File: config.mk
export PLATFORM = asap7
export DESIGN_NAME = regfile_mp
export DESIGN_NICKNAME = d
export VERILOG_FILES = /design/src/rtl/calc_rf_pkg.sv /design/src/rtl/regfile_mp_clr_ctl.sv /design/src/rtl/regfile_mp.sv
export SDC_FILE = /design/constraint.sdc
export NUM_CORES = 1
export LEC_CHECK = 0
export BUFFER_PORTS_ARGS = -buffer_cell BUFx2_ASAP7_75t_R
export CORE_MARGIN = 1.2
export CORE_UTILIZATION = 60
export CORNER = BC
export DETAILED_ROUTE_END_ITERATION = 10
export GPL_TIMING_DRIVEN = 0
export MAX_ROUTING_LAYER = M5
export PLACE_DENSITY = 0.86
export SLEW_MARGIN = 10
export SYNTH_ARGS = -nofsm -noshare
export SYNTH_HDL_FRONTEND = slang
export SYNTH_SLANG_ARGS = --single-unit
File: constraint.sdc
# times in ps, capacitances in fF
create_clock -name ck -period 310 [get_ports ck]
set_input_delay 62 -clock ck [delete_from_list [all_inputs] [get_ports ck]]
set_output_delay 62 -clock ck [all_outputs]
set_load 2 [all_outputs]
File: src/rtl/calc_rf_pkg.sv
// Shared types and default sizes for the calculator register file.
// No logic; imported by the register file and its clear controller.
// Defaults match the calculator datapath operand width and register count.
package calc_rf_pkg;

    typedef enum logic {
        RF_IDLE  = 1'b0,
        RF_CLEAR = 1'b1
    } rf_state_t;

    localparam int RF_DW = 16;
    localparam int RF_AW = 2;

endpackage

File: src/rtl/regfile_mp_clr_ctl.sv
// Bulk-clear sequencer: walks clr_idx over every register, one per cycle.
// Latency: busy the edge after clr is seen low, for DEPTH cycles, then a 1-cycle clr_done.
// Backpressure: none; requests during a clear are ignored, a held clr restarts right after done.
module regfile_mp_clr_ctl
    import calc_rf_pkg::*;
#(
    parameter int AW = RF_AW
) (
    input  logic          ck,
    input  logic          res,
    input  logic          clr,
    output logic          busy,
    output logic          clr_done,
    output logic          clr_en,
    output logic [AW-1:0] clr_idx
);

    localparam logic [AW-1:0] LAST_IDX = '1;

    rf_state_t     state_q, state_d;
    logic [AW-1:0] cnt_q, cnt_d;
    logic          done_q, done_d;

    always_comb begin
        state_d = state_q;
        cnt_d   = cnt_q;
        done_d  = 1'b0;
        case (state_q)
            RF_IDLE: begin
                if (!clr) begin
                    state_d = RF_CLEAR;
                    cnt_d   = '0;
                end
            end
            RF_CLEAR: begin
                if (cnt_q == LAST_IDX) begin
                    state_d = RF_IDLE;
                    done_d  = 1'b1;
                end else begin
                    cnt_d = cnt_q + AW'(1);
                end
            end
            default: state_d = RF_IDLE;
        endcase
    end

    always_ff @(posedge ck) begin
        if (!res) begin
            state_q <= RF_IDLE;
            cnt_q   <= '0;
            done_q  <= 1'b0;
        end else begin
            state_q <= state_d;
            cnt_q   <= cnt_d;
            done_q  <= done_d;
        end
    end

    assign busy     = (state_q == RF_CLEAR);
    assign clr_en   = busy;
    assign clr_idx  = cnt_q;
    assign clr_done = done_q;

endmodule

File: src/rtl/regfile_mp.sv
// Parametrised register file: one active-low write port, two combinational read ports, bulk clear.
// Latency: writes land on the next edge; reads are combinational (optionally bypassing the write).
// Backpressure: writes are dropped while clearing or when a clear is requested the same cycle.
module regfile_mp
    import calc_rf_pkg::*;
#(
    parameter int DW     = RF_DW,
    parameter int AW     = RF_AW,
    parameter bit BYPASS = 1'b1
) (
    input  logic                   ck,
    input  logic                   res,
    input  logic [DW-1:0]          d,
    input  logic [AW-1:0]          wsel,
    input  logic                   we,
    input  logic [AW-1:0]          rsel_a,
    input  logic [AW-1:0]          rsel_b,
    input  logic                   clr,
    output logic [DW-1:0]          q_a,
    output logic [DW-1:0]          q_b,
    output logic                   busy,
    output logic                   clr_done,
    output logic [DW*(2**AW)-1:0]  r_all
);

    localparam int DEPTH = 2**AW;

    logic [DW-1:0] regs_q [DEPTH];
    logic [DW-1:0] regs_d [DEPTH];
    logic          clr_en;
    logic [AW-1:0] clr_idx;
    logic          wr_en;

    regfile_mp_clr_ctl #(
        .AW (AW)
    ) u_clr_ctl (
        .ck       (ck),
        .res      (res),
        .clr      (clr),
        .busy     (busy),
        .clr_done (clr_done),
        .clr_en   (clr_en),
        .clr_idx  (clr_idx)
    );

    // A clear request in IDLE takes priority over a write in the same cycle.
    assign wr_en = !busy && clr && !we;

    always_comb begin
        regs_d = regs_q;
        if (clr_en) begin
            regs_d[clr_idx] = '0;
        end else if (wr_en) begin
            regs_d[wsel] = d;
        end
    end

    always_ff @(posedge ck) begin
        if (!res) begin
            for (int i = 0; i < DEPTH; i++) begin
                regs_q[i] <= '0;
            end
        end else begin
            regs_q <= regs_d;
        end
    end

    assign q_a = (BYPASS && wr_en && (rsel_a == wsel)) ? d : regs_q[rsel_a];
    assign q_b = (BYPASS && wr_en && (rsel_b == wsel)) ? d : regs_q[rsel_b];

    for (genvar gi = 0; gi < DEPTH; gi++) begin : g_r_all
        assign r_all[gi*DW +: DW] = regs_q[gi];
    end

endmodule
Yosys cells after proc, flatten, opt, wreduce, memory -nomap -nowiden
Index checks and enable logic that the tools add are counted.

operators by class
  $add $sub $neg = 1
  $lt $le $gt $ge = 6
  equality and inequality tests = 5
  muxes and demuxes = 22
  bitwise logic cells = 7
  reduce and logical (&&, ||, !) cells = 11

operator list
  cell                                                       number
  2-to-1 mux 16 bit                                          8
  2-to-1 mux 64 bit                                          2
  bitwise AND 64 bit                                         1
  binary-select mux 16 bit (select 2 bit)                    2
  bitwise mux 64 bit                                         1
  demux 16 bit (select 2 bit)                                2
  NOT 64 bit                                                 1
  greater-or-equal comparator 3 bit (second input constant)  4
  NOT 2 -> 3 bit                                             4
  logical AND 1 bit                                          6
  < comparator 3 x 1 -> 1 bit (second input constant)        2
  == test 2 bit                                              2
  2-to-1 mux 2 bit                                           2
  != test 2 bit (second input constant)                      2
  one-hot mux 2 bit (2 select lines)                         1
  AND reduction 2 bit                                        2
  2-to-1 mux 1 bit                                           3
  adder 2 x 1 -> 2 bit (second input constant)               1
  == test 2 bit (second input constant)                      1
  logical NOT 1 bit                                          2
  one-hot mux 1 bit (2 select lines)                         1
  nonzero test 2 bit                                         1
  NOT 1 bit                                                  1

storage, ports and cells
  flip-flop bits (word level) = 68
  input port bits = 26

Longest topological paths before layout
Gate-level depths: netlist (run 1).

  depth after elaboration = 8
  depth in mapped cells = 6

Modules after synthesis
A second synthesis (run 1) with hierarchy kept.

unflattened totals
  cells, all modules = 618
  area total of the unflattened synthesis = 70.130 um2

modules (own cells, without submodules)
  module              instances  cells an instance  area each (um2)  seq. area each (um2)
  regfile_mp          1          600                67.710           18.662
  regfile_mp_clr_ctl  1          18                 2.420            1.166

Worst setup path before layout (run 1)
No wires, ideal clock.

  path type = input port to output port
  start point = input wsel[0]
  end point = output q_a[10]
  arrival time = 176.3 ps
  required time = 248.0 ps
  slack = 71.7 ps
  cell stages on the path = 6
  buffers on the path = 2
  path through = BUFx6f XNOR2x1 AND5x2 BUFx6f OR3x1 OA21x2

on the way
  word-level cells in the longest chain between the ends = 3

RTL lines
  element            line              text
  start, declared    regfile_mp.sv:14  input logic [AW-1:0] wsel,
  == test 2 bit      regfile_mp.sv:68  assign q_a = (BYPASS && wr_en && (rsel_a == wsel)) ? d : regs_q[rsel_a];
  logical AND 1 bit  regfile_mp.sv:68
  2-to-1 mux 16 bit  regfile_mp.sv:68
  end, declared      regfile_mp.sv:19  output logic [DW-1:0] q_a,

No other way between the ends.

Worst setup path after layout (run 1)
  start point = register u_clr_ctl.state_q (netlist: u_clr_ctl.busy)
  end point = output q_a[14]

on the way
  word-level cells in the longest chain between the ends = 5

RTL lines
  element                         line                      text
  start, declared                 regfile_mp_clr_ctl.sv:20  rf_state_t state_q, state_d;
  start signal, assigned          regfile_mp_clr_ctl.sv:53  state_q <= state_d;
  logical NOT 1 bit               regfile_mp.sv:47          assign wr_en = !busy && clr && !we;
  logical AND 1 bit (2 in a row)  regfile_mp.sv:47
  logical AND 1 bit               regfile_mp.sv:68
  2-to-1 mux 16 bit               regfile_mp.sv:68

No other way between the ends.

==> results_dict.tcl, run 1 <==
set metrics [dict create \
    area_delta_synth_final_pct 20.23 \
    critPathCaptureType "output pin" \
    ios 124 \
    crit_required_ps 248 \
    htreeDepth 3 \
    worstPathCellList "INVx2 > OR3x1 > OR2x2 > BUFx2 > OA21x2 > BUFx2" \
    vias_per_cell 7.450 \
    cts_buffer_depth 2 \
    cpMostUsedCell "BUFx2" \
    synthFlopType "DFFHQNx1" \
    overflow 0 \
    p_leak_uw 0.06194 \
    yosysTopAreaCellShare 0.2927 \
    finalCritPeriodShare 0.9742 \
    antenna_cells 0 \
    rrSetupSlack_ps 116 \
    synth_commonest_cells "OA21x2 (99), INVx1 (72), DFFHQNx1 (68)" \
    synth_top_area_cell "DFFHQNx1" \
    maxCapViolations 0 \
    cp-startpoint "u_clr_ctl.busy" \
    ir_worst_vdd_uv 5727 \
    critPathLaunchType "register" \
    arrival_ps 240 \
    totalWireLength_um 1818 \
    core_area_um2 108.0 \
    crit_path_max_fanout 10 \
    drtPass1Iterations 4 \
    critical-path-top-delay-family "buffers and inverters" \
    tightest_slew_ps 46.01 \
    hp-start "res" \
    initial_core_util 0.6270 \
    cts-resized-gates 0 \
    worstSetupEndpoint "q_a[14]" \
    dieWidth_um 13.03 \
    clkSinkCount 68 \
    fin_skew_ps 5.098 \
    grt_pass1_wl_um 2788 \
    r2r_cells 5 \
    die_y_um 13.03 \
    grt_pass1_vias 5648 \
    clk_latency_ps 49 \
    vias 6064 \
    hold_viol 0 \
    slowest_stage "DFFHQNx1" \
    drive_above_1_share 0.5705 \
    yosysUniqueCellTypes 22 \
    power_density_nw_per_um2 10990 \
    die_area_um2 169.7 \
    synth-seq-area-share 0.2927 \
    gp_congestion 0.6487 \
    nFillCells 589 \
    rows 38 \
    cts.clk_slew.worst_paths_ps 29 \
    grt_usage 0.1695 \
    hpwl_um 1467 \
    critical_path_class "reg2out" \
    grt_start_max_net_pins 13 \
    critical_path_depth 6 \
    finalMaxSlewViolations 0 \
    synth_area_leaders "DFFHQNx1 (29%), OA21x2 (15%), OA211x2 (11%), NAND2x1 (8.7%), AND2x2 (8.4%)" \
    setup_violations 0 \
    slew_headroom 0.8562 \
    netlist_instances 602 \
    drc_errors 0 \
    ant_nets 0 \
    cts_setup_buffers 0 \
    portBuffers 120 \
    synth.ff_latch_count 68 \
    cts_tree "built" \
    clock.fmax_mhz 3311 \
    cts_made_buffers 9 \
    rr_endpoint "r_all[8]" \
    async_reset_ff_frac 0 \
    max_stage_delay_ps 55 \
    num-nets-final 759 \
    cts_hold_buf 0 \
    fin_crit_ps 302.0 \
    routedWlPerCell_um 2.233 \
    final_cells 814 \
    min_path_type "in2reg" \
    fin_tns_setup_ps 0 \
    rsz0062_at_grt "no" \
    synth_fp_nets 628 \
    synth.most_common_cell "OA21x2" \
    syn_area_um2 67.74 \
    yosysWarnings 1 \
    synth.avg_cell_area_um2 0.1125 \
    status "completed" \
    root_buffer "BUFx2" \
    crit_buf_inv 3 \
    r2r-start "u_clr_ctl.busy" \
    place_inst 798 \
    drt_iter0_markers 134 \
]
worst min path at each step:
stage | end | depth (start not counted)
after floorplan | u_clr_ctl.clr_done | 2
after global placement | u_clr_ctl.clr_done | 2
after detailed placement | u_clr_ctl.clr_done | 2
after CTS | r_all[36] | 2
after global routing | r_all[62] | 2
final | r_all[36] | 2
sequential cells by signal, indices dropped and copies added (netlist names):
name                cells
r_all                  64
u_clr_ctl.clr_idx       2
u_clr_ctl.busy          1
u_clr_ctl.clr_done      1
routing by layer:
metal	up-vias	routed length, um	GRT usage
M4	74	224	0.03480
M7	-	0	-
M5	0	65	0.03559
M6	0	0	-
M1	2311	-	-
M3	530	914	0.2792
M2	3149	614	0.2789
where the power goes:
group	leakage (uW)	internal, uW	switching, uW
clock network	0.00250	234	129
registers	0.0112	337	5.12
logic	0.0483	94.6	96.1
total	0.0619	665	230
layout by cell type, fill, tap and decap left out:
cell	n
AND5x2	2
AO21x1	1
OA211x2	65
OA21x2	99
INVx4	1
XNOR2x2	2
OR5x2	2
OR4x2	2
BUFx6f	6
AND2x2	65
BUFx3	16
INVx2	1
AND3x1	65
AND5x1	4
INVx3	1
BUFx24	3
NAND2x1	67
OR2x2	2
BUFx12	3
DFFHQNx1	68
XNOR2x1	2
BUFx2	151
AND4x1	1
INVx1	72
OR3x1	37
worst reg2reg max path: cells and delay by family (launching register included):
| kind | cells | stage delay, ps |
|---|---|---|
| buffers and inverters | 2 | 53 |
| AO/OA/AOI/OAI | 1 | 15 |
| flip-flops | 1 | 55 |
| AND/OR/NAND/NOR | 2 | 62 |
through the flow:
step | hold slack, ps | worst slack, ps | utilization | area [um^2] | power, uW
6_report | 35.06 | 8.009 | 0.7538 | 81.44 | 895.3
5_1_grt | 31.55 | 0.6857 | 0.7538 | 81.44 | 913.7
4_1_cts | 33.46 | 10.65 | 0.7538 | 81.44 | 894.6
3_5_place_dp | 58.20 | 38.80 | 0.7285 | 78.70 | 544.3
3_3_place_gp | 56.82 | 40.70 | 0.7285 | 78.70 | 541.8
2_1_floorplan | 54.56 | 71.67 | - | 67.74 | 490.9
cell type report:
cell class,count,area (um^2),area share
clock buffers,15,2.668,0.03276
well taps,76,2.216,0.02721
repair buffers,120,8.748,0.1074
plain buffers,44,3.878,0.04762
clock inverters,1,0.07290,0.0008951
inverters,74,3.295,0.04046
multi-input cells,416,40.74,0.5002
flip-flops and latches,68,19.83,0.2435
cell families (layout without fill, tap and decap cells):
group           Yosys count  in the layout  share of synthesized area
compound gates          165            165                     0.2624
flops                    68             68                     0.2927
xor+xnor                  4              4                   0.009901
buf+inv                 118            254                     0.1059
simple gates            247            247                     0.3291
Note: power is estimated with default switching activity, not from simulation.
==> run 2, diff against run 1 <==
- RECOVER_POWER: not set -> 50
==> run 2 against run 1 <==
Maximum frequency up 0.18%. Highest routed layer unchanged. Largest cell class unchanged. Sequential power is essentially flat. Flip-flop and latch count did not move. Sequential share of layout area is essentially flat. Utilization is essentially flat. Non-clock buffer count unchanged. Setup slack better by 0.53 ps.
==> results_dict.tcl, run 2 (same netlist as run 1, synthesis figures left out) <==
set metrics [dict create \
    cts-resized-gates 0 \
    holdWs_ps 35.06 \
    gp_congestion 0.6487 \
    vias 6064 \
    routedWlPerCell_um 2.233 \
    min_path_type "in2reg" \
    power_density_nw_per_um2 11000 \
    rsz0062_at_grt "no" \
    overflow 0 \
    rows 38 \
    drive_above_1_share 0.5705 \
    grt_pass1_wl_um 2788 \
    m3_length_um 914 \
    fin_crit_ps 301.5 \
    finalCritPeriodShare 0.9725 \
    clkSinkCount 68 \
    initial_core_util 0.6270 \
    place_ws_ps 38.80 \
    slew_headroom 0.8562 \
    wl_m2_um 614 \
    drt_iter0_markers 134 \
    fin_util 0.7534 \
    cts_tree "built" \
    clock.fmax_mhz 3317 \
    antenna_cells 0 \
    setup_violations 0 \
    tightest_slew_ps 46.01 \
    final_common_cell "BUFx2" \
    finalMaxSlewViolations 0 \
    ios 124 \
    clk_latency_ps 49 \
    largest_register_ffs 64 \
    critPathCaptureType "output pin" \
    cts_buffer_depth 2 \
    drc_errors 0 \
    fin_tns_setup_ps 0 \
    root_buffer "BUFx2" \
    hpwl_um 1467 \
    fin_ws_ps 8.539 \
    dieWidth_um 13.03 \
    mostFrequentLayoutCells "BUFx2 (154), OA21x2 (99), INVx1 (72), DFFHQNx1 (68), NAND2x1 (67)" \
    arrival_ps 239 \
    totalWireLength_um 1818 \
    core_area_um2 108.0 \
    critPathLaunchType "register" \
    grt_start_max_net_pins 13 \
    portBuffers 120 \
    cts.clk_slew.worst_paths_ps 29 \
    area_delta_synth_final_pct 20.17 \
    crit_required_ps 248 \
    maxCapViolations 0 \
    grt_usage 0.1695 \
    critical_path_class "reg2out" \
    route.m4.wl_um 224 \
    drtPass1Iterations 4 \
    ir_worst_vdd_uv 5723 \
    p_leak_uw 0.06183 \
    num-nets-final 759 \
    nFillCells 590 \
    ant_nets 0 \
    fin_skew_ps 5.098 \
    cts_hold_buf 0 \
    die_area_um2 169.7 \
    grt_pass1_vias 5648 \
    cts_setup_buffers 0 \
    cts_made_buffers 9 \
    power_uw 895.1 \
    die_y_um 13.03 \
    crit_path_max_fanout 10 \
    status "completed" \
    vias_per_cell 7.450 \
    htreeDepth 3 \
    hold_viol 0 \
]
run 2: cell count changes in the layout (fill, tap and decap cells not counted):
| cell | previous run | this run |
|---|---|---|
| BUFx2 | 151 | 154 |
| BUFx3 | 16 | 13 |
run 2: worst max-delay path, stage by stage, from the launching register on:
cell	delay, ps
DFFHQNx1	54
INVx2	18
OR3x1	26
OR2x2	25
BUFx2	26
OA21x2	22
BUFx2	16
run 2: routing by layer:
| layer | up-vias | share of wire | track usage |
|---|---|---|---|
| M5 | 0 | 0.036 | 0.03559 |
| M7 | - | 0 | - |
| M2 | 3149 | 0.34 | 0.2789 |
| M4 | 74 | 0.12 | 0.03480 |
| M3 | 530 | 0.50 | 0.2792 |
| M6 | 0 | 0 | - |
| M1 | 2311 | - | - |
run 2: final timing paths:
path	start	end	slack, ps	cells after the start
worst max-delay path	u_clr_ctl.busy	q_a[14]	9	6
worst min register to register	u_clr_ctl.clr_idx[1]	u_clr_ctl.clr_done	60	2
worst min-delay path	res	r_all[36]	35	2
worst max register to register	u_clr_ctl.busy	r_all[60]	107	5
run 2: stage by stage:
stage | instances | area (um^2)
3_3_place_gp | 798 | 78.70
4_1_cts | 814 | 81.44
2_1_floorplan | 602 | 67.74
6_report | 814 | 81.40
3_5_place_dp | 798 | 78.70
5_1_grt | 814 | 81.40
run 2: cell type report:
cell class / instances / area [um^2] / share of cell area
flip-flops and latches: 68 / 19.83 / 0.2436
clock inverters: 1 / 0.07290 / 0.0008956
well taps: 76 / 2.216 / 0.02723
inverters: 74 / 3.295 / 0.04048
repair buffers: 120 / 8.748 / 0.1075
multi-input cells: 416 / 40.74 / 0.5004
plain buffers: 44 / 3.835 / 0.04711
clock buffers: 15 / 2.668 / 0.03278
run 2: power by group:
| group | internal, uW | switching, uW |
|---|---|---|
| sequential | 337 | 5.11 |
| clock | 234 | 129 |
| combinational | 94.4 | 96.1 |
==> run 3, diff against run 2 <==
- CORE_UTILIZATION: 60 -> 61
- CTS_BUF_LIST: not set -> BUFx8_ASAP7_75t_R
- PLACE_DENSITY: 0.86 -> 0.87
==> run 3 against run 2 <==
Sequential power hardly changed. Die area decreased by 1.3%. Utilization shrank 0.30 points. First-iteration DRC count rose by 4.5%. Maximum frequency up 4.0%. Critical path type unchanged. Largest cell class unchanged.
==> results_dict.tcl, run 3 (same netlist as run 1, synthesis figures left out) <==
set metrics [dict create \
    drive_above_1_share 0.5691 \
    cts_buffer_depth 2 \
    clk_latency_ps 41 \
    routedWlPerCell_um 2.242 \
    critical_path_class "reg2out" \
    ios 124 \
    core_area_um2 107.5 \
    grt_pass1_vias 5669 \
    cts_setup_buffers 0 \
    crit_path_max_fanout 10 \
    gp_congestion 0.6479 \
    largest_register_ffs 64 \
    maxCapViolations 0 \
    finalMaxSlewViolations 0 \
    cts-resized-gates 0 \
    die_y_um 12.94 \
    initial_core_util 0.6302 \
    rows 38 \
    power_uw 800.4 \
    power_density_nw_per_um2 9924 \
    clock.fmax_mhz 3449 \
    portBuffers 120 \
    hpwl_um 1460 \
    hold_depth 2 \
    hp-start "res" \
    p_leak_uw 0.06097 \
    cts_hold_buf 0 \
    dieWidth_um 12.94 \
    crit_required_ps 248 \
    vias_per_cell 7.541 \
    final_common_cell "BUFx2" \
    rsz0062_at_grt "no" \
    fin_util 0.7504 \
    cp-startpoint "u_clr_ctl.busy" \
    fin_tns_setup_ps 0 \
    drt_iter0_markers 140 \
    cts_made_buffers 9 \
    wl_m2_um 612 \
    rrSetupSlack_ps 114 \
    holdPathEnd "r_all[62]" \
    mostFrequentLayoutCells "BUFx2 (144), OA21x2 (99), INVx1 (73), DFFHQNx1 (68), NAND2x1 (67)" \
    min_path_type "in2reg" \
    ir_worst_vdd_uv 5090 \
    num-nets-final 759 \
    hold_viol 0 \
    critPathCaptureType "output pin" \
    grt_start_max_net_pins 12 \
    totalWireLength_um 1825 \
    fin_crit_ps 290.0 \
    m3_length_um 922 \
    final_cells 814 \
    route.m4.wl_um 227 \
    setup_violations 0 \
    cts.clk_slew.worst_paths_ps 12 \
    htreeDepth 3 \
    r2r-start "u_clr_ctl.busy" \
    status "completed" \
    die_area_um2 167.4 \
    critPathLaunchType "register" \
    drtPass1Iterations 4 \
    r2r_cells 5 \
    rr_endpoint "r_all[27]" \
    fin_skew_ps 2.569 \
    finalCritPeriodShare 0.9354 \
    drc_errors 0 \
    overflow 0 \
    ant_nets 0 \
    clkSinkCount 68 \
    antenna_cells 0 \
    cts_tree "built" \
    grt_usage 0.1706 \
    grt_pass1_wl_um 2783 \
    tightest_slew_ps 46.41 \
    area_delta_synth_final_pct 19.07 \
    arrival_ps 228 \
    slew_headroom 0.8550 \
    vias 6138 \
    root_buffer "BUFx8" \
    place_inst 798 \
]
[run 3: layout make-up]
type                            instances  area [um^2]
Multi-Input combinational cell        416        40.74
Timing Repair Buffer                  120        8.748
Tap cell                               76        2.216
Clock inverter                          7       0.4082
Clock buffer                            9        1.575
Buffer                                 44        3.849
Fill cell                             568        26.83
Inverter                               74        3.295
Sequential cell                        68        19.83
[run 3: metal layers]
metal  part of all wire  global-route usage
M2                 0.34              0.2773
M3                 0.51              0.2857
M4                 0.12             0.03837
M5                0.034             0.03240
M6                    0                   -
M7                    0                   -
[run 3: report_power, final]
| part | total (uW) | internal [uW] | switching (uW) | leakage, uW |
|---|---|---|---|---|
| Clock | 264 | 138 | 126 | 0.00160 |
| Sequential | 345 | 340 | 5.10 | 0.0112 |
| Combinational | 191 | 94.4 | 96.4 | 0.0482 |
| Total | 800 | 573 | 228 | 0.0610 |
[run 3: worst max-delay path by stage]
stage	endpoint	depth (start not counted)
final	q_a[6]	6
after floorplan	q_a[10]	6
after global routing	q_a[6]	6
after CTS	q_a[6]	6
after global placement	q_a[0]	8
after detailed placement	q_a[3]	8
[run 3: worst max-delay path: stages (launching register included)]
cell      delay (ps)
DFFHQNx1          51
INVx2             18
OR3x1             25
OR2x2             25
BUFx2             27
OA21x2            22
BUFx2             16
[run 3: metrics by stage]
stage,cell area (um^2),hold WS (ps),setup slack (ps)
after floorplan,67.74,54.56,71.67
after global placement,78.70,56.87,40.79
after detailed placement,78.70,58.97,38.18
after CTS,80.69,43.93,21.56
after global routing,80.66,43.25,15.31
final,80.66,44.66,20.04
